### src/rtl/mp_req_sched_pkg.sv
// mp_pkg: shared constants for the main-pipe request scheduler.
//   CH_*            one-hot s1_channel encodings (MSHR tasks carry 000)
//   STARVE_LIM_DEF  default promotion threshold for channel A
//   req_e           bit positions of the per-requester grant vector
package mp_pkg;

    localparam logic [2:0] CH_MSHR = 3'b000;
    localparam logic [2:0] CH_A    = 3'b001;
    localparam logic [2:0] CH_B    = 3'b010;
    localparam logic [2:0] CH_C    = 3'b100;

    localparam int STARVE_LIM_DEF = 15;

    localparam int N_REQ = 4;

    typedef enum logic [1:0] {
        REQ_A    = 2'd0,
        REQ_B    = 2'd1,
        REQ_C    = 2'd2,
        REQ_MSHR = 2'd3
    } req_e;

endpackage

### src/rtl/mp_req_sched_if.sv
// mp_req_sched_if: request channels, pipe-side controls and s1 task outputs
// of the main-pipe scheduler.
//   <x>_valid/ready/set/tag/opcode  one request channel per x in {mshr,c,b,a}
//   mshr_id                         MSHR index carried by mshr requests
//   mshr_free, pipe_ready           allocation and pipe back-pressure inputs
//   s1_*                            task currently held in main pipe stage s1
//   stamp                           free-running cycle stamp
// master: request/pipe side (drives requests), slave: the scheduler.
interface mp_req_sched_if #(
    parameter int SET_W = 7,
    parameter int TAG_W = 8
);
    logic             mshr_valid, mshr_ready;
    logic [SET_W-1:0] mshr_set;
    logic [TAG_W-1:0] mshr_tag;
    logic [2:0]       mshr_opcode;
    logic [7:0]       mshr_id;

    logic             c_valid, c_ready;
    logic [SET_W-1:0] c_set;
    logic [TAG_W-1:0] c_tag;
    logic [2:0]       c_opcode;

    logic             b_valid, b_ready;
    logic [SET_W-1:0] b_set;
    logic [TAG_W-1:0] b_tag;
    logic [2:0]       b_opcode;

    logic             a_valid, a_ready;
    logic [SET_W-1:0] a_set;
    logic [TAG_W-1:0] a_tag;
    logic [2:0]       a_opcode;

    logic             mshr_free;
    logic             pipe_ready;

    logic             s1_valid;
    logic [2:0]       s1_channel;
    logic             s1_mshr_task;
    logic [7:0]       s1_mshr_id;
    logic [SET_W-1:0] s1_set;
    logic [TAG_W-1:0] s1_tag;
    logic [2:0]       s1_opcode;
    logic [63:0]      stamp;

    modport master (
        output mshr_valid, mshr_set, mshr_tag, mshr_opcode, mshr_id,
        output c_valid, c_set, c_tag, c_opcode,
        output b_valid, b_set, b_tag, b_opcode,
        output a_valid, a_set, a_tag, a_opcode,
        output mshr_free, pipe_ready,
        input  mshr_ready, c_ready, b_ready, a_ready,
        input  s1_valid, s1_channel, s1_mshr_task, s1_mshr_id,
        input  s1_set, s1_tag, s1_opcode, stamp
    );

    modport slave (
        input  mshr_valid, mshr_set, mshr_tag, mshr_opcode, mshr_id,
        input  c_valid, c_set, c_tag, c_opcode,
        input  b_valid, b_set, b_tag, b_opcode,
        input  a_valid, a_set, a_tag, a_opcode,
        input  mshr_free, pipe_ready,
        output mshr_ready, c_ready, b_ready, a_ready,
        output s1_valid, s1_channel, s1_mshr_task, s1_mshr_id,
        output s1_set, s1_tag, s1_opcode, stamp
    );
endinterface

### src/rtl/mp_req_sched_prio_sel.sv
// mp_prio_sel: combinational grant selection for the main-pipe scheduler.
//   inputs : pipe_ready, mshr_free, per-requester valids, A/B set indices,
//            in-flight s1/s2 (valid, set), a_first (A promoted over B)
//   outputs: grant (one-hot over req_e, zero when nothing issues),
//            a_elig (A passes the mshr_free and set-conflict checks)
module mp_prio_sel
    import mp_pkg::*;
#(
    parameter int SET_W = 7
) (
    input  logic             pipe_ready,
    input  logic             mshr_free,
    input  logic             mshr_valid,
    input  logic             c_valid,
    input  logic             b_valid,
    input  logic             a_valid,
    input  logic [SET_W-1:0] b_set,
    input  logic [SET_W-1:0] a_set,
    input  logic             s1_valid,
    input  logic [SET_W-1:0] s1_set,
    input  logic             s2_valid,
    input  logic [SET_W-1:0] s2_set,
    input  logic             a_first,
    output logic [N_REQ-1:0] grant,
    output logic             a_elig
);

    logic b_elig;
    logic a_req;
    logic b_req;

    // A set already in s1 or s2 must not be re-entered until it drains.
    function automatic logic set_busy(input logic [SET_W-1:0] set,
                                      input logic s1_v, input logic [SET_W-1:0] s1_s,
                                      input logic s2_v, input logic [SET_W-1:0] s2_s);
        return (s1_v && (s1_s == set)) || (s2_v && (s2_s == set));
    endfunction

    always_comb begin
        a_elig = mshr_free && !set_busy(a_set, s1_valid, s1_set, s2_valid, s2_set);
        b_elig = mshr_free && !set_busy(b_set, s1_valid, s1_set, s2_valid, s2_set);
        a_req  = a_valid && a_elig;
        b_req  = b_valid && b_elig;
        grant  = '0;
        if (pipe_ready) begin
            if (mshr_valid)           grant[REQ_MSHR] = 1'b1;
            else if (c_valid)         grant[REQ_C]    = 1'b1;
            else if (a_first && a_req) grant[REQ_A]   = 1'b1;
            else if (b_req)           grant[REQ_B]    = 1'b1;
            else if (a_req)           grant[REQ_A]    = 1'b1;
        end
    end

endmodule

### src/rtl/mp_req_sched.sv
// mp_req_sched: arbitrates mshr, C, B and A requests into main pipe stage s1.
//   clock  rising-edge clock
//   reset  synchronous, active-low
//   bus    mp_req_sched_if.slave: request channels, mshr_free, pipe_ready,
//          s1_* task outputs and the free-running stamp
// One task per pipe_ready cycle; grant shows up on s1 one cycle later.
// A starvation counter promotes A above B after STARVE_LIM lost cycles.
module mp_req_sched
    import mp_pkg::*;
#(
    parameter int SET_W      = 7,
    parameter int TAG_W      = 8,
    parameter int STARVE_LIM = STARVE_LIM_DEF
) (
    input  logic         clock,
    input  logic         reset,
    mp_req_sched_if.slave bus
);

    logic [7:0]       starve_cnt;
    logic             shadow_vld_p2;
    logic [SET_W-1:0] shadow_set_p2;

    logic [N_REQ-1:0] sel_grant;
    logic [N_REQ-1:0] grant;
    logic             a_elig;
    logic             a_first;

    logic [2:0]       sel_channel;
    logic             sel_mshr_task;
    logic [7:0]       sel_mshr_id;
    logic [SET_W-1:0] sel_set;
    logic [TAG_W-1:0] sel_tag;
    logic [2:0]       sel_opcode;

    assign a_first = (starve_cnt == 8'(STARVE_LIM));

    mp_prio_sel #(.SET_W(SET_W)) u_prio_sel (
        .pipe_ready (bus.pipe_ready),
        .mshr_free  (bus.mshr_free),
        .mshr_valid (bus.mshr_valid),
        .c_valid    (bus.c_valid),
        .b_valid    (bus.b_valid),
        .a_valid    (bus.a_valid),
        .b_set      (bus.b_set),
        .a_set      (bus.a_set),
        .s1_valid   (bus.s1_valid),
        .s1_set     (bus.s1_set),
        .s2_valid   (shadow_vld_p2),
        .s2_set     (shadow_set_p2),
        .a_first    (a_first),
        .grant      (sel_grant),
        .a_elig     (a_elig)
    );

    // No requester may see ready while reset is held low.
    assign grant = reset ? sel_grant : '0;

    assign bus.mshr_ready = grant[REQ_MSHR];
    assign bus.c_ready    = grant[REQ_C];
    assign bus.b_ready    = grant[REQ_B];
    assign bus.a_ready    = grant[REQ_A];

    always_comb begin
        sel_channel   = CH_A;
        sel_mshr_task = 1'b0;
        sel_mshr_id   = '0;
        sel_set       = bus.a_set;
        sel_tag       = bus.a_tag;
        sel_opcode    = bus.a_opcode;
        if (grant[REQ_MSHR]) begin
            sel_channel   = CH_MSHR;
            sel_mshr_task = 1'b1;
            sel_mshr_id   = bus.mshr_id;
            sel_set       = bus.mshr_set;
            sel_tag       = bus.mshr_tag;
            sel_opcode    = bus.mshr_opcode;
        end else if (grant[REQ_C]) begin
            sel_channel = CH_C;
            sel_set     = bus.c_set;
            sel_tag     = bus.c_tag;
            sel_opcode  = bus.c_opcode;
        end else if (grant[REQ_B]) begin
            sel_channel = CH_B;
            sel_set     = bus.b_set;
            sel_tag     = bus.b_tag;
            sel_opcode  = bus.b_opcode;
        end
    end

    // s1 register / s2 shadow boundary: both advance only on pipe_ready.
    always_ff @(posedge clock) begin
        if (!reset) begin
            bus.s1_valid     <= 1'b0;
            bus.s1_channel   <= '0;
            bus.s1_mshr_task <= 1'b0;
            bus.s1_mshr_id   <= '0;
            bus.s1_set       <= '0;
            bus.s1_tag       <= '0;
            bus.s1_opcode    <= '0;
            bus.stamp        <= '0;
            shadow_vld_p2    <= 1'b0;
            shadow_set_p2    <= '0;
            starve_cnt       <= '0;
        end else begin
            bus.stamp <= bus.stamp + 64'd1;
            if (bus.pipe_ready) begin
                shadow_vld_p2 <= bus.s1_valid;
                shadow_set_p2 <= bus.s1_set;
                bus.s1_valid  <= |grant;
                if (|grant) begin
                    bus.s1_channel   <= sel_channel;
                    bus.s1_mshr_task <= sel_mshr_task;
                    bus.s1_mshr_id   <= sel_mshr_id;
                    bus.s1_set       <= sel_set;
                    bus.s1_tag       <= sel_tag;
                    bus.s1_opcode    <= sel_opcode;
                end
                // Count only cycles A could have gone but lost to someone else.
                if (grant[REQ_A] || !bus.a_valid) begin
                    starve_cnt <= '0;
                end else if (a_elig && !a_first) begin
                    starve_cnt <= starve_cnt + 8'd1;
                end
            end
        end
    end

endmodule

### src/flat_wrapper.sv
// flat-port wrapper written by rule: the top's interface ports become plain ports
module mp_req_sched_flat import mp_pkg::*;
#(
    parameter int SET_W      = 7,
    parameter int TAG_W      = 8,
    parameter int STARVE_LIM = STARVE_LIM_DEF
)
  (clock, reset, bus_mshr_valid, bus_mshr_set, bus_mshr_tag, bus_mshr_opcode, bus_mshr_id, bus_c_valid, bus_c_set, bus_c_tag, bus_c_opcode, bus_b_valid, bus_b_set, bus_b_tag, bus_b_opcode, bus_a_valid, bus_a_set, bus_a_tag, bus_a_opcode, bus_mshr_free, bus_pipe_ready, bus_mshr_ready, bus_c_ready, bus_b_ready, bus_a_ready, bus_s1_valid, bus_s1_channel, bus_s1_mshr_task, bus_s1_mshr_id, bus_s1_set, bus_s1_tag, bus_s1_opcode, bus_stamp);
  mp_req_sched_if #(.SET_W(SET_W), .TAG_W(TAG_W)) bus_i ();
  input  logic clock;
  input  logic reset;
  input wire logic [$bits(bus_i.mshr_valid)-1:0] bus_mshr_valid;
  input wire logic [$bits(bus_i.mshr_set)-1:0] bus_mshr_set;
  input wire logic [$bits(bus_i.mshr_tag)-1:0] bus_mshr_tag;
  input wire logic [$bits(bus_i.mshr_opcode)-1:0] bus_mshr_opcode;
  input wire logic [$bits(bus_i.mshr_id)-1:0] bus_mshr_id;
  input wire logic [$bits(bus_i.c_valid)-1:0] bus_c_valid;
  input wire logic [$bits(bus_i.c_set)-1:0] bus_c_set;
  input wire logic [$bits(bus_i.c_tag)-1:0] bus_c_tag;
  input wire logic [$bits(bus_i.c_opcode)-1:0] bus_c_opcode;
  input wire logic [$bits(bus_i.b_valid)-1:0] bus_b_valid;
  input wire logic [$bits(bus_i.b_set)-1:0] bus_b_set;
  input wire logic [$bits(bus_i.b_tag)-1:0] bus_b_tag;
  input wire logic [$bits(bus_i.b_opcode)-1:0] bus_b_opcode;
  input wire logic [$bits(bus_i.a_valid)-1:0] bus_a_valid;
  input wire logic [$bits(bus_i.a_set)-1:0] bus_a_set;
  input wire logic [$bits(bus_i.a_tag)-1:0] bus_a_tag;
  input wire logic [$bits(bus_i.a_opcode)-1:0] bus_a_opcode;
  input wire logic [$bits(bus_i.mshr_free)-1:0] bus_mshr_free;
  input wire logic [$bits(bus_i.pipe_ready)-1:0] bus_pipe_ready;
  output wire logic [$bits(bus_i.mshr_ready)-1:0] bus_mshr_ready;
  output wire logic [$bits(bus_i.c_ready)-1:0] bus_c_ready;
  output wire logic [$bits(bus_i.b_ready)-1:0] bus_b_ready;
  output wire logic [$bits(bus_i.a_ready)-1:0] bus_a_ready;
  output wire logic [$bits(bus_i.s1_valid)-1:0] bus_s1_valid;
  output wire logic [$bits(bus_i.s1_channel)-1:0] bus_s1_channel;
  output wire logic [$bits(bus_i.s1_mshr_task)-1:0] bus_s1_mshr_task;
  output wire logic [$bits(bus_i.s1_mshr_id)-1:0] bus_s1_mshr_id;
  output wire logic [$bits(bus_i.s1_set)-1:0] bus_s1_set;
  output wire logic [$bits(bus_i.s1_tag)-1:0] bus_s1_tag;
  output wire logic [$bits(bus_i.s1_opcode)-1:0] bus_s1_opcode;
  output wire logic [$bits(bus_i.stamp)-1:0] bus_stamp;
  assign bus_i.mshr_valid = bus_mshr_valid;
  assign bus_i.mshr_set = bus_mshr_set;
  assign bus_i.mshr_tag = bus_mshr_tag;
  assign bus_i.mshr_opcode = bus_mshr_opcode;
  assign bus_i.mshr_id = bus_mshr_id;
  assign bus_i.c_valid = bus_c_valid;
  assign bus_i.c_set = bus_c_set;
  assign bus_i.c_tag = bus_c_tag;
  assign bus_i.c_opcode = bus_c_opcode;
  assign bus_i.b_valid = bus_b_valid;
  assign bus_i.b_set = bus_b_set;
  assign bus_i.b_tag = bus_b_tag;
  assign bus_i.b_opcode = bus_b_opcode;
  assign bus_i.a_valid = bus_a_valid;
  assign bus_i.a_set = bus_a_set;
  assign bus_i.a_tag = bus_a_tag;
  assign bus_i.a_opcode = bus_a_opcode;
  assign bus_i.mshr_free = bus_mshr_free;
  assign bus_i.pipe_ready = bus_pipe_ready;
  assign bus_mshr_ready = bus_i.mshr_ready;
  assign bus_c_ready = bus_i.c_ready;
  assign bus_b_ready = bus_i.b_ready;
  assign bus_a_ready = bus_i.a_ready;
  assign bus_s1_valid = bus_i.s1_valid;
  assign bus_s1_channel = bus_i.s1_channel;
  assign bus_s1_mshr_task = bus_i.s1_mshr_task;
  assign bus_s1_mshr_id = bus_i.s1_mshr_id;
  assign bus_s1_set = bus_i.s1_set;
  assign bus_s1_tag = bus_i.s1_tag;
  assign bus_s1_opcode = bus_i.s1_opcode;
  assign bus_stamp = bus_i.stamp;
  mp_req_sched #(.SET_W(SET_W), .TAG_W(TAG_W), .STARVE_LIM(STARVE_LIM)) u_core (.clock(clock), .reset(reset), .bus(bus_i));
endmodule
### config.mk
export PLATFORM = ihp-sg13g2
export DESIGN_NAME = mp_req_sched_flat
export DESIGN_NICKNAME = d
export VERILOG_FILES = /design/src/rtl/mp_req_sched_pkg.sv /design/src/rtl/mp_req_sched_if.sv /design/src/rtl/mp_req_sched_prio_sel.sv /design/src/rtl/mp_req_sched.sv /design/src/flat_wrapper.sv
export SDC_FILE = /design/constraint.sdc
export NUM_CORES = 1
export LEC_CHECK = 0
export BUFFER_PORTS_ARGS = -buffer_cell sg13g2_buf_2
export CAP_MARGIN = 20
export CORE_MARGIN = 25
export CORE_UTILIZATION = 48
export DETAILED_ROUTE_END_ITERATION = 10
export PLACE_DENSITY = 0.74
export SLEW_MARGIN = 25
export SYNTH_ARGS = -nofsm -noshare
export SYNTH_HDL_FRONTEND = slang
export SYNTH_SLANG_ARGS = --single-unit
### constraint.sdc
create_clock -name clock -period 1.7 [get_ports clock]
set_input_delay 0.34 -clock clock [delete_from_list [all_inputs] [get_ports clock]]
set_output_delay 0.34 -clock clock [all_outputs]
set_load 0.05 [all_outputs]
Yosys cells after proc, flatten, opt, wreduce, memory -nomap -nowiden
Cells that the tools add are included.
Word-level totals
  output and inout bits: 99
  logic and storage cells: 66
  register bits after elaboration: 111
Operators by class
  equality and inequality tests: 5
  reduce and logical (&&, ||, !) cells: 21
  multiplexer cells: 27
  add/sub/neg operators: 2
Operator list (number)
  adder 64 x 1 -> 64 bit (second input constant): 1
  2-to-1 mux 8 bit: 6
  == test 7 bit: 4
  2-to-1 mux 7 bit: 3
  2-to-1 mux 3 bit: 6
  logical AND 1 bit: 10
  adder 8 x 1 -> 8 bit (second input constant): 1
  == test 8 x 4 -> 1 bit (second input constant): 1
  2-to-1 mux 1 bit: 8
  2-to-1 mux 4 bit: 2
  zero test 1 bit: 4
  2-to-1 mux 2 bit: 2
  AND reduction 2 bit: 2
  OR reduction 4 bit: 1
  logical OR 1 bit: 3
  nonzero test 2 bit: 1

Longest topological paths before layout
Gate-level depths: netlist of the first run.
  word-level depth: 16
  gate-level depth with buffers: 11
  depth with buffers taken out: 8

Hierarchy
Synthesis of the first run repeated with hierarchy kept, for this count alone.
Unflattened totals
  cells, all modules: 724
  area total of the unflattened synthesis: 11416.1 um^2
Modules (own cells, without submodules)
  mp_req_sched: sequential area each 5437.8 um^2, instances 1, cells an instance 674, area each 10781.1 um^2
  mp_prio_sel: sequential area each 0.0 um^2, instances 1, cells an instance 50, area each 635.0 um^2

Worst setup path after synthesis of the first run
Ideal clock, no wire load.
  path type: flip-flop to flip-flop
  from: register u_core.bus.stamp[0] (netlist name)
  to: register u_core.bus.stamp[57] (netlist name)
  data required time: 1.583 ns
  clock period less this slack: 1.707 ns
  stages on the path, launching flop included: 10
  arrival: 1.590 ns
  setup slack: -0.007 ns
  buffers on the path: 2
  setup time: 0.117 ns
  cells stage by stage: dfrbpq_1 nand4_1 buf_2 nor3_2 nand4_1 buf_1 nor4_2 nand4_1 xnor2_1 and2_1
Between the ends
  longest elaborated chain between the ends: 1
RTL lines
  adder 64 x 1 -> 64 bit: line mp_req_sched.sv:106  | bus.stamp <= bus.stamp + 64'd1;
Every way passes these cells.
A chain may end at the register's enable or synchronous reset.

Worst setup path in the final report of the first run
  from: register u_core.shadow_set_p2[0]
  to: output bus_a_ready
Between the ends
  longest elaborated chain between the ends: 13
  elaborated cells between the ends (all ways): 20
  those cells by class: 2 x eq/ne; 7 x mux; 11 x reduce/logical
RTL lines
  start, declared: line mp_req_sched.sv:22  | logic [SET_W-1:0] shadow_set_p2;
  start signal, assigned: line mp_req_sched.sv:109  | shadow_set_p2 <= bus.s1_set;
  == test 7 bit: line mp_req_sched_prio_sel.sv:36  | return (s1_v && (s1_s == set)) || (s2_v && (s2_s == set));
  logical AND 1 bit: line mp_req_sched_prio_sel.sv:36
  logical OR 1 bit: line mp_req_sched_prio_sel.sv:36
  zero test 1 bit: line mp_req_sched_prio_sel.sv:40  | a_elig = mshr_free && !set_busy(a_set, s1_valid, s1_set, s2_valid, s2_set);
  logical AND 1 bit: line mp_req_sched_prio_sel.sv:40
  logical AND 1 bit: line mp_req_sched_prio_sel.sv:42  | a_req = a_valid && a_elig;
  2-to-1 mux 1 bit: line mp_req_sched_prio_sel.sv:50  | else if (a_req) grant[REQ_A] = 1'b1;
  2-to-1 mux 1 bit: line mp_req_sched_prio_sel.sv:49  | else if (b_req) grant[REQ_B] = 1'b1;
  2-to-1 mux 1 bit *: line mp_req_sched_prio_sel.sv:48  | else if (a_first && a_req) grant[REQ_A] = 1'b1;
  2-to-1 mux 2 bit *: line mp_req_sched_prio_sel.sv:47  | else if (c_valid) grant[REQ_C] = 1'b1;
  2-to-1 mux 3 bit *: line mp_req_sched_prio_sel.sv:46  | if (mshr_valid) grant[REQ_MSHR] = 1'b1;
  2-to-1 mux 4 bit *: line mp_req_sched_prio_sel.sv:45  | if (pipe_ready) begin
  2-to-1 mux 4 bit *: line mp_req_sched.sv:57  | assign grant = reset ? sel_grant : '0;
  end, declared: line flat_wrapper.sv:34  | output wire logic [$bits(bus_i.a_ready)-1:0] bus_a_ready;
Mark *: on every way between the ends. The rest lies on a longest branch, timed or not.

==> results of run 1 <==
per-stage QoR:
step                       util  std cells  setup TNS [ns]  setup slack [ns]
after floorplan               -        788               0           0.00545
after detailed placement  0.629       1028          -0.363           -0.0478
after CTS                 0.675       1069         -0.0963           -0.0662
after global routing      0.683       1082           -2.21            -0.187
after global placement    0.629       1028          -0.126           -0.0320
final                     0.683       1082          -0.504           -0.0798
power by group:
part / total (mW) / switching (mW) / internal, mW
sequential: 3.68 / 0.0394 / 3.64
clock: 2.26 / 0.753 / 1.50
combinational: 0.593 / 0.356 / 0.237
total: 6.53 / 1.15 / 5.38
tightest hold or removal path: stages:
cell and delay [ns]:
buf_2 0.06, a22oi_1 0.07, nor2_1 0.03
placed cells by master (no fill, tap or decap), drive strengths merged:
cell and n:
a21o 12, a21oi 24, a221oi 6, a22oi 8
and2 24, and3 6, and4 9, buf 333
dfrbpq 111, inv 16, nand2 66, nand2b 20
nand3 26, nand4 20, nor2 88, nor2b 2
nor3 16, nor4 19, o21ai 49, or2 18
or3 1, tiehi 111, xnor2 48, xor2 49
registers in the layout (all words and copies together) (netlist names):
name	cells
u_core.bus.s1_channel	3
u_core.bus.s1_opcode	3
u_core.shadow_set_p2	7
u_core.bus.s1_valid	1
u_core.shadow_vld_p2	1
u_core.bus.s1_set	7
u_core.bus.stamp	64
u_core.bus.s1_mshr_task	1
u_core.bus.s1_mshr_id	8
u_core.starve_cnt	8
u_core.bus.s1_tag	8
final cells by class:
type | count | area (um^2) | area share
Clock inverter | 1 | 5.44 | 0.000359
Timing Repair Buffer | 302 | 2730 | 0.180
Tie cell | 111 | 806 | 0.0531
Inverter | 15 | 83.5 | 0.00550
Clock buffer | 31 | 851 | 0.0561
Sequential cell | 111 | 5460 | 0.360
Multi-Input combinational cell | 511 | 5230 | 0.345
worst paths after layout:
kind | startpoint | endpoint | cells after the start
max | u_core.shadow_set_p2[0] | bus_a_ready | 8
min | bus_mshr_id[0] | u_core.bus.s1_mshr_id[0] | 3
max reg2reg | u_core.bus.s1_set[5] | u_core.bus.s1_set[5] | 12
min reg2reg | u_core.bus.s1_opcode[1] | u_core.bus.s1_opcode[1] | 2
timing repair:
action                                  4_1_cts  5_1_grt
setup buffers                                 9       13
hold buffers                                  0        0
gates resized for setup                      21       11
endpoints found under the setup margin        4       29
pin swaps                                    10       16
gates cloned                                  0        0
hold endpoints to repair                      0        0
per-layer routing:
layer   global-route usage  vias to the layer above  share of wire
Metal5                   0                        -         0.0018
Metal4             0.00232                        8          0.025
Metal1                   -                     3053              -
Metal2               0.221                     2464           0.53
Metal3               0.140                      121           0.44
cell families (layout without fill, tap and decap cells):
group,Yosys count,after routing
XOR/XNOR,97,97
AND/OR/NAND/NOR,315,315
buffers and inverters,55,349
flip-flops,111,111
other,1,111
AO/OA/AOI/OAI,99,99
==> results.md, run 1 <==
* Clock latency at the later pin of the worst-skew pair at ~0.31 ns
* Multiplexer area fraction after synthesis at 0
* First-pass GRT wire length at about 40 mm
* Register area share after synthesis at 0.493
* Port Buf Inserts at 186
* Clock buffer depth at 2
* WS Path Type: flop to output port
* Worst Setup End Kind: output port
* FF+latch count, synth at approximately 110
* Design Power at 6.53 mW
* Vias at about 5600
* PD cells at 430 nW/um^2
* Mapped Cells at 678
* # fillers at between 1000 and 1500
* Slowest stage delay, CP at 0.21 ns
* CTS sink cnt at 111
* Synth cell types at 28
* Row count at 39
* CP max-delay cell: dfrbpq_2
* H-tree depth at 4
* Antenna Nets Post-Route at 0
* Fraction of the mapped netlist area in simple logic gates at 0.254
* Post-synth top area cell: dfrbpq_1
* Unrepaired setup endpoints after global routing: true
* Die width at 202 um
* Max-fanout violation count at 1
* Count leader, synth: dfrbpq_1
* Top FF cell, synth: dfrbpq_1
* Most used cell along the critical path: buf_8
* Core Region at 22200 um^2
* Final Hold Vio Count at 0
* Final period util at 1.05
* Final setup fails at 21
* Total CTS buffers at 17
* CP Buf/Inv Count at 3
* XOR/XNOR Fraction of Synth Area at 0.128
* DR WL Metal4 at approximately 670 um
* Gr usage total at 0.0885
* Vias in the first global route at 5822
* Worst slew pin tran at 0.307 ns
* Post-synth top area share at 0.493
* Syn-to-layout area delta at 37.6%
* Hold Path Class: input pin to flop
* Critical Path Start Type: flop
* Achievable Freq at 562 MHz
* Mean Syn Cell Area at 16.3 um^2
* 1st-pass router iterations at 6
* Largest cells by area after synthesis: dfrbpq_1 49%, xor2_1 6.5%, xnor2_1 6.3%, nor2_1 5.8%, nand2_1 4.3%
* Initial antenna violation count at 0
* Crit-path max FO at 2
* Worst setup margin at -0.0798 ns
* Initial core utilization at 0.496
* Full die area at roughly 41000 um^2
* Drt drc at 0
* Reg clk slew, reported paths at 0.03 ns
* Area fraction in compound gates after synthesis at 0.0897
* Top delay family on crit path: buffers and inverters
* Slew HR at 0.878
* Reg2reg setup slack at -0.06 ns
* Max Cap Viol at 0
* Cell area after synthesis at ~11000 um^2
* Largest family of logic cells by synthesized area: simple AND/OR/NAND/NOR gates
* Pleak at around 520 nW
* Metal3 wire length at about 12 mm
* Synth warn at 1
* Max Clock Skew at 0.00979 ns
* DR iter-0 viols at 283
* Metal2 Routed Length at ~14 mm
* Total grt overflow at 0
* RePlAce Congestion at 0.585
* Post-DP Area at between 10000 and 15000 um^2
* Num tapcells at 0
* Status: finished with violations
* Via-to-Cell Ratio at 5.22
* Fin nets at 1157
* Post-route cell area at between 15000 and 20000 um^2
* Largest net degree at the start of global routing at 17
* Hpwl dp at 22.3 mm
* CTS tree: built
* Worst EP required at 1.36 ns
* Clk Tree Root Cell: buf_8
* Most frequent cells after synthesis: 111 x dfrbpq_1, 88 x nor2_1, 65 x nand2_1
* Hold Worst Slack at roughly 0.24 ns
* Crit path DAT at 1.44 ns
* Ant diodes at 0
* Slew Limit Fails at 0
* Final min period at roughly 1.8 ns
* Crit-path cells: buf_8 > xor2_1 > nor4_2 > a221oi_1 > buf_1 > nand2b_1 > and2_2 > buf_8
* Die Height at 202 um
* IO Pins at about 190
* WL/cell at 25.3 um
* Failing checks: fanout limit, setup timing
* Detailed Route WL at 27.3 mm
* Maximum vdd drop at 0.00622 V
* Fraction of layout cells with a size suffix above 1 at 0.236
Note: power is estimated with default switching activity, not from simulation.
==> run 2: changes to the inputs <==
- PLACE_DENSITY: 0.74 -> 0.78
- REMOVE_ABC_BUFFERS: default -> 1
==> run 2 against run 1 <==
- largest cell class unchanged
- critical endpoint unchanged
- sequential share of layout area rose by 0.29 points
- clock skew down 0.0032 ns
- flip-flop and latch count unchanged
- the run still ends with fanout limit, setup timing unresolved
- clock power decreased by 6%
- via count shrank 0.28%
==> results.md, run 2 (synthesized netlist as in run 1, its figures left out) <==
* Vias at 5630 (was 5646)
* WL/cell at 24.4 um (was 25.3 um)
* Initial antenna violation count at 0 (unchanged)
* Max-fanout violation count at 1 (unchanged)
* Worst slew pin tran at 0.277 ns (was 0.307 ns)
* CTS sink cnt at 111 (unchanged)
* Status: finished with violations (unchanged)
* Detailed Route WL at 25.9 mm (was 27.3 mm)
* Register area at 5470 um^2 (was 5460 um^2)
* Failing checks: fanout limit, setup timing (unchanged)
* Placed Cells incl. Taps at 1012 (was 1028)
* Clk Tree Root Cell: buf_8 (unchanged)
* Hpwl dp at 21.2 mm (was 22.3 mm)
* Slowest stage delay, CP at 0.21 ns (about the same)
* Fraction of layout cells with a size suffix above 1 at 0.245 (was 0.236)
* Port Buf Inserts at 186 (unchanged)
* Clock buffer depth at 2 (unchanged)
* Top delay family on crit path: buffers and inverters (unchanged)
* CTS tree: built (unchanged)
* Commonest non-fill, non-tap cell in the layout: buf_2 (unchanged)
* Crit-path cells: xor2_1 > nor4_2 > a221oi_1 > buf_2 > buf_8 > and3_1 > and2_2 > buf_8 (was buf_8 > xor2_1 > nor4_2 > a221oi_1 > buf_1 > nand2b_1 > and2_2 > buf_8)
* Achievable Freq at 582 MHz (was 562 MHz)
* 1st-pass router iterations at 4 (was 6)
* Slew HR at 0.890 (was 0.878)
* Reg clk slew, reported paths at 0.03 ns (about the same)
* Most frequent cells in the layout: 198 x buf_2, 111 x tiehi, 94 x dfrbpq_1, 88 x nor2_1, 86 x buf_1 (was 200 x buf_2, 111 x tiehi, 106 x buf_1, 97 x dfrbpq_1, 88 x nor2_1)
* Multi-input combinational cell area at 5240 um^2 (was 5230 um^2)
* CP max-delay cell: dfrbpq_2 (unchanged)
* Hold Path Class: input pin to flop (unchanged)
* Final core utilization at 0.678 (was 0.683)
* Post-Layout Cell Count at 1063 (was 1082)
* PD cells at 423 nW/um^2 (was 430 nW/um^2)
* DP Worst Slack at -0.0505 ns (was -0.0478 ns)
* Row count at 39 (unchanged)
* Die Height at 202 um (unchanged)
* Initial core utilization at 0.496 (unchanged)
* Full die area at 40600 um^2 (unchanged)
* Core Region at 22200 um^2 (unchanged)
* First-pass GRT wire length at 39.1 mm (was 40.1 mm)
* Num tapcells at 0 (unchanged)
* RePlAce Congestion at 0.514 (was 0.585)
* Final Hold Vio Count at 0 (unchanged)
* DR iter-0 viols at 296 (was 283)
* Die width at 202 um (unchanged)
* Clock latency at the later pin of the worst-skew pair at 0.30 ns (was 0.31 ns)
* Max Cap Viol at 0 (unchanged)
* Hold-fix buffers, CTS at 0 (unchanged)
* Worst Setup End Kind: output port (unchanged)
* Hold Worst Slack at 0.240 ns (was 0.235 ns)
* Unrepaired setup endpoints after global routing: true (unchanged)
* Crit-path max FO at 4 (was 2)
* Fin nets at 1152 (was 1157)
* Final period util at 1.01 (was 1.05)
* IO Pins at 187 (unchanged)
* Worst setup margin at -0.0169 ns (was -0.0798 ns)
* CP Buf/Inv Count at 3 (unchanged)
* Syn-to-layout area delta at 36.7% (was 37.6%)
* Most used cell along the critical path: buf_8 (unchanged)
* Drt drc at 0 (unchanged)
* Pleak at 530 nW (was 525 nW)
* Worst EP required at 1.36 ns (about the same)
* Max reg flops at 64 (unchanged)
* Largest net degree at the start of global routing at 17 (unchanged)
* Gr usage total at 0.0854 (was 0.0885)
* Slew Limit Fails at 0 (unchanged)
* Vias in the first global route at 5731 (was 5822)
* Crit path DAT at 1.38 ns (was 1.44 ns)
* Final setup fails at 2 (was 21)
* Antenna Nets Post-Route at 0 (unchanged)
* # fillers at 1131 (was 1123)
* Maximum vdd drop at 0.00451 V (was 0.00622 V)
* WS Path Type: flop to output port (unchanged)
* Critical Path Start Type: flop (unchanged)
* Final min period at 1.72 ns (was 1.78 ns)
* Max Clock Skew at 0.00660 ns (was 0.00979 ns)
* Ant diodes at 0 (unchanged)
* H-tree depth at 4 (unchanged)
* Via-to-Cell Ratio at 5.30 (was 5.22)
* Total CTS buffers at 17 (unchanged)
* Biggest register: u_core.bus.stamp (unchanged)
* Total grt overflow at 0 (unchanged)
run 2: what timing repair did:
item,4_1_cts,5_1_grt
setup buffers,16,17
pin swaps,13,16
setup endpoints to repair,2,31
gates resized for setup,24,7
run 2: final cells by class:
class                      instances  share of cell area
sequential                       111               0.363
multi-input combinational        511               0.348
timing repair buffer             297               0.180
tie                              111              0.0535
clock buffer                      17              0.0497
inverter                          15             0.00554
clock inverter                     1            0.000361
run 2: worst min-delay path, stage by stage:
cell and delay (ns):
buf_2 0.06, a22oi_1 0.07, nor2_1 0.03
run 2: report_power, final:
group	switching (mW)	internal, mW
sequential	0.0424	3.64
combinational	0.339	0.226
clock	0.723	1.41
run 2: final timing paths:
check	from	to	slack, ns	depth (start not counted)
worst min-delay path	bus_mshr_id[0]	u_core.bus.s1_mshr_id[0]	0.24	3
worst max register to register	u_core.bus.stamp[1]	u_core.bus.stamp[26]	0.12	10
worst min register to register	u_core.bus.s1_tag[0]	u_core.bus.s1_tag[0]	0.28	2
worst max-delay path	u_core.bus.s1_set[0]	bus_a_ready	-0.02	8
run 2: layer usage:
layer / vias up / global-route usage / wire (um)
Metal1: 3023 / - / -
Metal4: 0 / 0.000995 / 540
Metal5: - / 0 / 0
Metal2: 2500 / 0.231 / 15100
Metal3: 107 / 0.122 / 10300
run 2: per-stage QoR:
step                setup TNS [ns]  power (mW)  cell area (um^2)
finish                     -0.0239        6.38             15100
floorplan                   -34.49        4.00             11500
global route                -0.281        6.56             15100
CTS                        -0.0597        6.41             14900
global placement           -0.0813        4.22             13900
detailed placement          -0.396        4.23             13900
==> run 3: changes to the inputs <==
--- a/config.mk
+++ b/config.mk
@@ -9,8 +9,8 @@
 export CAP_MARGIN = 20
 export CORE_MARGIN = 25
-export CORE_UTILIZATION = 48
+export CORE_UTILIZATION = 30
 export DETAILED_ROUTE_END_ITERATION = 10
-export PLACE_DENSITY = 0.78
 export REMOVE_ABC_BUFFERS = 1
+export SETUP_SLACK_MARGIN = 0.15
 export SLEW_MARGIN = 25
 export SYNTH_ARGS = -nofsm -noshare
==> constraint.sdc (replaced) <==
create_clock -name clock -period 1.7 [get_ports clock]
set_input_delay 0.17 -clock clock [delete_from_list [all_inputs] [get_ports clock]]
set_output_delay 0.17 -clock clock [all_outputs]
set_load 0.05 [all_outputs]
==> run 3 against run 2 <==
- the flow finishes with violations (fanout limit)
- die area increased by 44%
- sequential share of layout area decreased by 0.81 points
- core utilization decreased by 25 points
- critical path type unchanged
==> results.md, run 3 (synthesized netlist as in run 1, its figures left out) <==
* Status: finished with violations (unchanged)
* Failing checks: fanout limit (was fanout limit, setup timing)
* Clock latency at the later pin of the worst-skew pair at 0.30 ns (about the same)
* Worst Setup End Kind: output port (unchanged)
* CTS sink cnt at 111 (unchanged)
* Maximum vdd drop at 0.00597 V (was 0.00451 V)
* Worst slew pin tran at 0.328 ns (was 0.277 ns)
* Total grt overflow at 0 (unchanged)
* First-pass GRT wire length at 41.3 mm (was 39.1 mm)
* IO Pins at 187 (unchanged)
* Crit path DAT at 1.46 ns (was 1.38 ns)
* Detailed Route WL at 28.5 mm (was 25.9 mm)
* Placed Cells incl. Taps at 995 (was 1012)
* Ant diodes at 0 (unchanged)
* Max-fanout violation count at 1 (unchanged)
* Row count at 50 (was 39)
* Full die area at 58400 um^2 (was 40600 um^2)
* Max Clock Skew at 0.00606 ns (was 0.00660 ns)
* H-tree depth at 4 (unchanged)
* Die Height at 242 um (was 202 um)
* 1st-pass router iterations at 4 (unchanged)
* Initial antenna violation count at 0 (unchanged)
* Drt drc at 0 (unchanged)
* Total CTS buffers at 17 (unchanged)
* Core Region at 36100 um^2 (was 22200 um^2)
* Gr usage total at 0.0626 (was 0.0854)
* RePlAce Congestion at 0.548 (was 0.514)
* Unrepaired setup endpoints after global routing: true (unchanged)
* Hold-fix buffers, CTS at 0 (unchanged)
* Max reg flops at 64 (unchanged)
* Fraction of layout cells with a size suffix above 1 at 0.289 (was 0.245)
* Final setup fails at 0 (was 2)
* Hold Path Class: input pin to flop (unchanged)
* Pleak at 1380 nW (was 530 nW)
* Crit-path max FO at 5 (was 4)
* Hpwl dp at 22.3 mm (was 21.2 mm)
* Clk Tree Root Cell: buf_8 (unchanged)
* Vias at 5630 (unchanged)
* Worst setup margin at 0.0672 ns (was -0.0169 ns)
* PD cells at 419 nW/um^2 (was 423 nW/um^2)
* Vias in the first global route at 5858 (was 5731)
* Slew HR at 0.869 (was 0.890)
* Final Hold Vio Count at 0 (unchanged)
* CTS tree: built (unchanged)
* Syn-to-layout area delta at 40.0% (was 36.7%)
* Achievable Freq at 612 MHz (was 582 MHz)
* Max Cap Viol at 0 (unchanged)
* Worst EP required at 1.53 ns (was 1.36 ns)
* DR iter-0 viols at 315 (was 296)
* DP Worst Slack at 0.0240 ns (was -0.0505 ns)
* WS Path Type: flop to output port (unchanged)
* Initial core utilization at 0.305 (was 0.496)
* Final period util at 0.960 (was 1.01)
* WL/cell at 26.7 um (was 24.4 um)
* Reg clk slew, reported paths at 0.03 ns (about the same)
* Metal3 wire length at 12.0 mm (was 10.3 mm)
* Num tapcells at 0 (unchanged)
* Slew Limit Fails at 0 (unchanged)
* Biggest register: u_core.bus.stamp (unchanged)
* DR WL Metal4 at 456 um (was 540 um)
* Post-Layout Cell Count at 1068 (was 1063)
* Antenna Nets Post-Route at 0 (unchanged)
* Metal2 Routed Length at 16.0 mm (was 15.1 mm)
* Fin nets at 1157 (was 1152)
* Via-to-Cell Ratio at 5.27 (was 5.30)
* Die width at 242 um (was 202 um)
* Most frequent cells in the layout: 205 x buf_2, 111 x tiehi, 88 x dfrbpq_1, 86 x nor2_1, 79 x buf_1 (was 198 x buf_2, 111 x tiehi, 94 x dfrbpq_1, 88 x nor2_1, 86 x buf_1)
* Final min period at 1.63 ns (was 1.72 ns)
* Critical Path Start Type: flop (unchanged)
* Port Buf Inserts at 186 (unchanged)
* Clock buffer depth at 2 (unchanged)
* Largest net degree at the start of global routing at 17 (unchanged)
* Commonest non-fill, non-tap cell in the layout: buf_2 (unchanged)
* # fillers at 2227 (was 1131)
## run 3: area by class of cell
| cell class | count | area [um^2] | share of cell area |
|---|---|---|---|
| clock inverter | 1 | 5.44 | 0.000353 |
| tie | 111 | 806 | 0.0522 |
| timing repair buffer | 302 | 2930 | 0.190 |
| sequential | 111 | 5480 | 0.355 |
| clock buffer | 17 | 749 | 0.0485 |
| inverter | 15 | 87.1 | 0.00564 |
| multi-input combinational | 511 | 5380 | 0.349 |
## run 3: final timing paths
path / depth (start not counted) / from / slack [ns] / end
worst max register to register: 11 / u_core.bus.s1_set[5] / 0.08 / u_core.bus.s1_mshr_id[7]
worst min-delay path: 3 / bus_mshr_id[1] / 0.07 / u_core.bus.s1_mshr_id[1]
worst max-delay path: 7 / u_core.bus.s1_set[6] / 0.07 / bus_a_ready
worst min register to register: 2 / u_core.bus.s1_opcode[1] / 0.29 / u_core.bus.s1_opcode[1]
## run 3: per-layer routing
metal,global-route usage,share of wire,up-vias
Metal4,0.00119,0.016,0
Metal3,0.0983,0.42,79
Metal1,-,-,3043
Metal5,0,0,-
Metal2,0.157,0.56,2508
## run 3: where the power goes
part / switching [mW] / internal, mW
Combinational: 0.357 / 0.254
Sequential: 0.0427 / 3.64
Clock: 0.772 / 1.41
Total: 1.17 / 5.30
## run 3: critical path, stage by stage, from the launching register on
cell	delay [ns]
dfrbpq_2	0.21
xnor2_1	0.11
and4_1	0.11
a221oi_1	0.24
buf_2	0.15
and3_1	0.13
and2_2	0.13
buf_8	0.09
## run 3: through the flow
step	total power, mW	instance area [um^2]	hold WS [ns]	util	TNS, ns
floorplan	4.00	11500	0.257	-	-28.94
global placement	4.23	13700	0.273	0.380	0
detailed placement	4.23	13700	0.277	0.380	0
CTS	6.47	14900	0.0441	0.411	0
global route	6.68	15400	0.0466	0.428	-0.594
finish	6.47	15400	0.0685	0.428	0
## run 3: repair_timing
action,CTS,global route
endpoints found under the setup margin,58,74
setup buffers,27,28
pin swaps,25,42
resized for setup,34,74
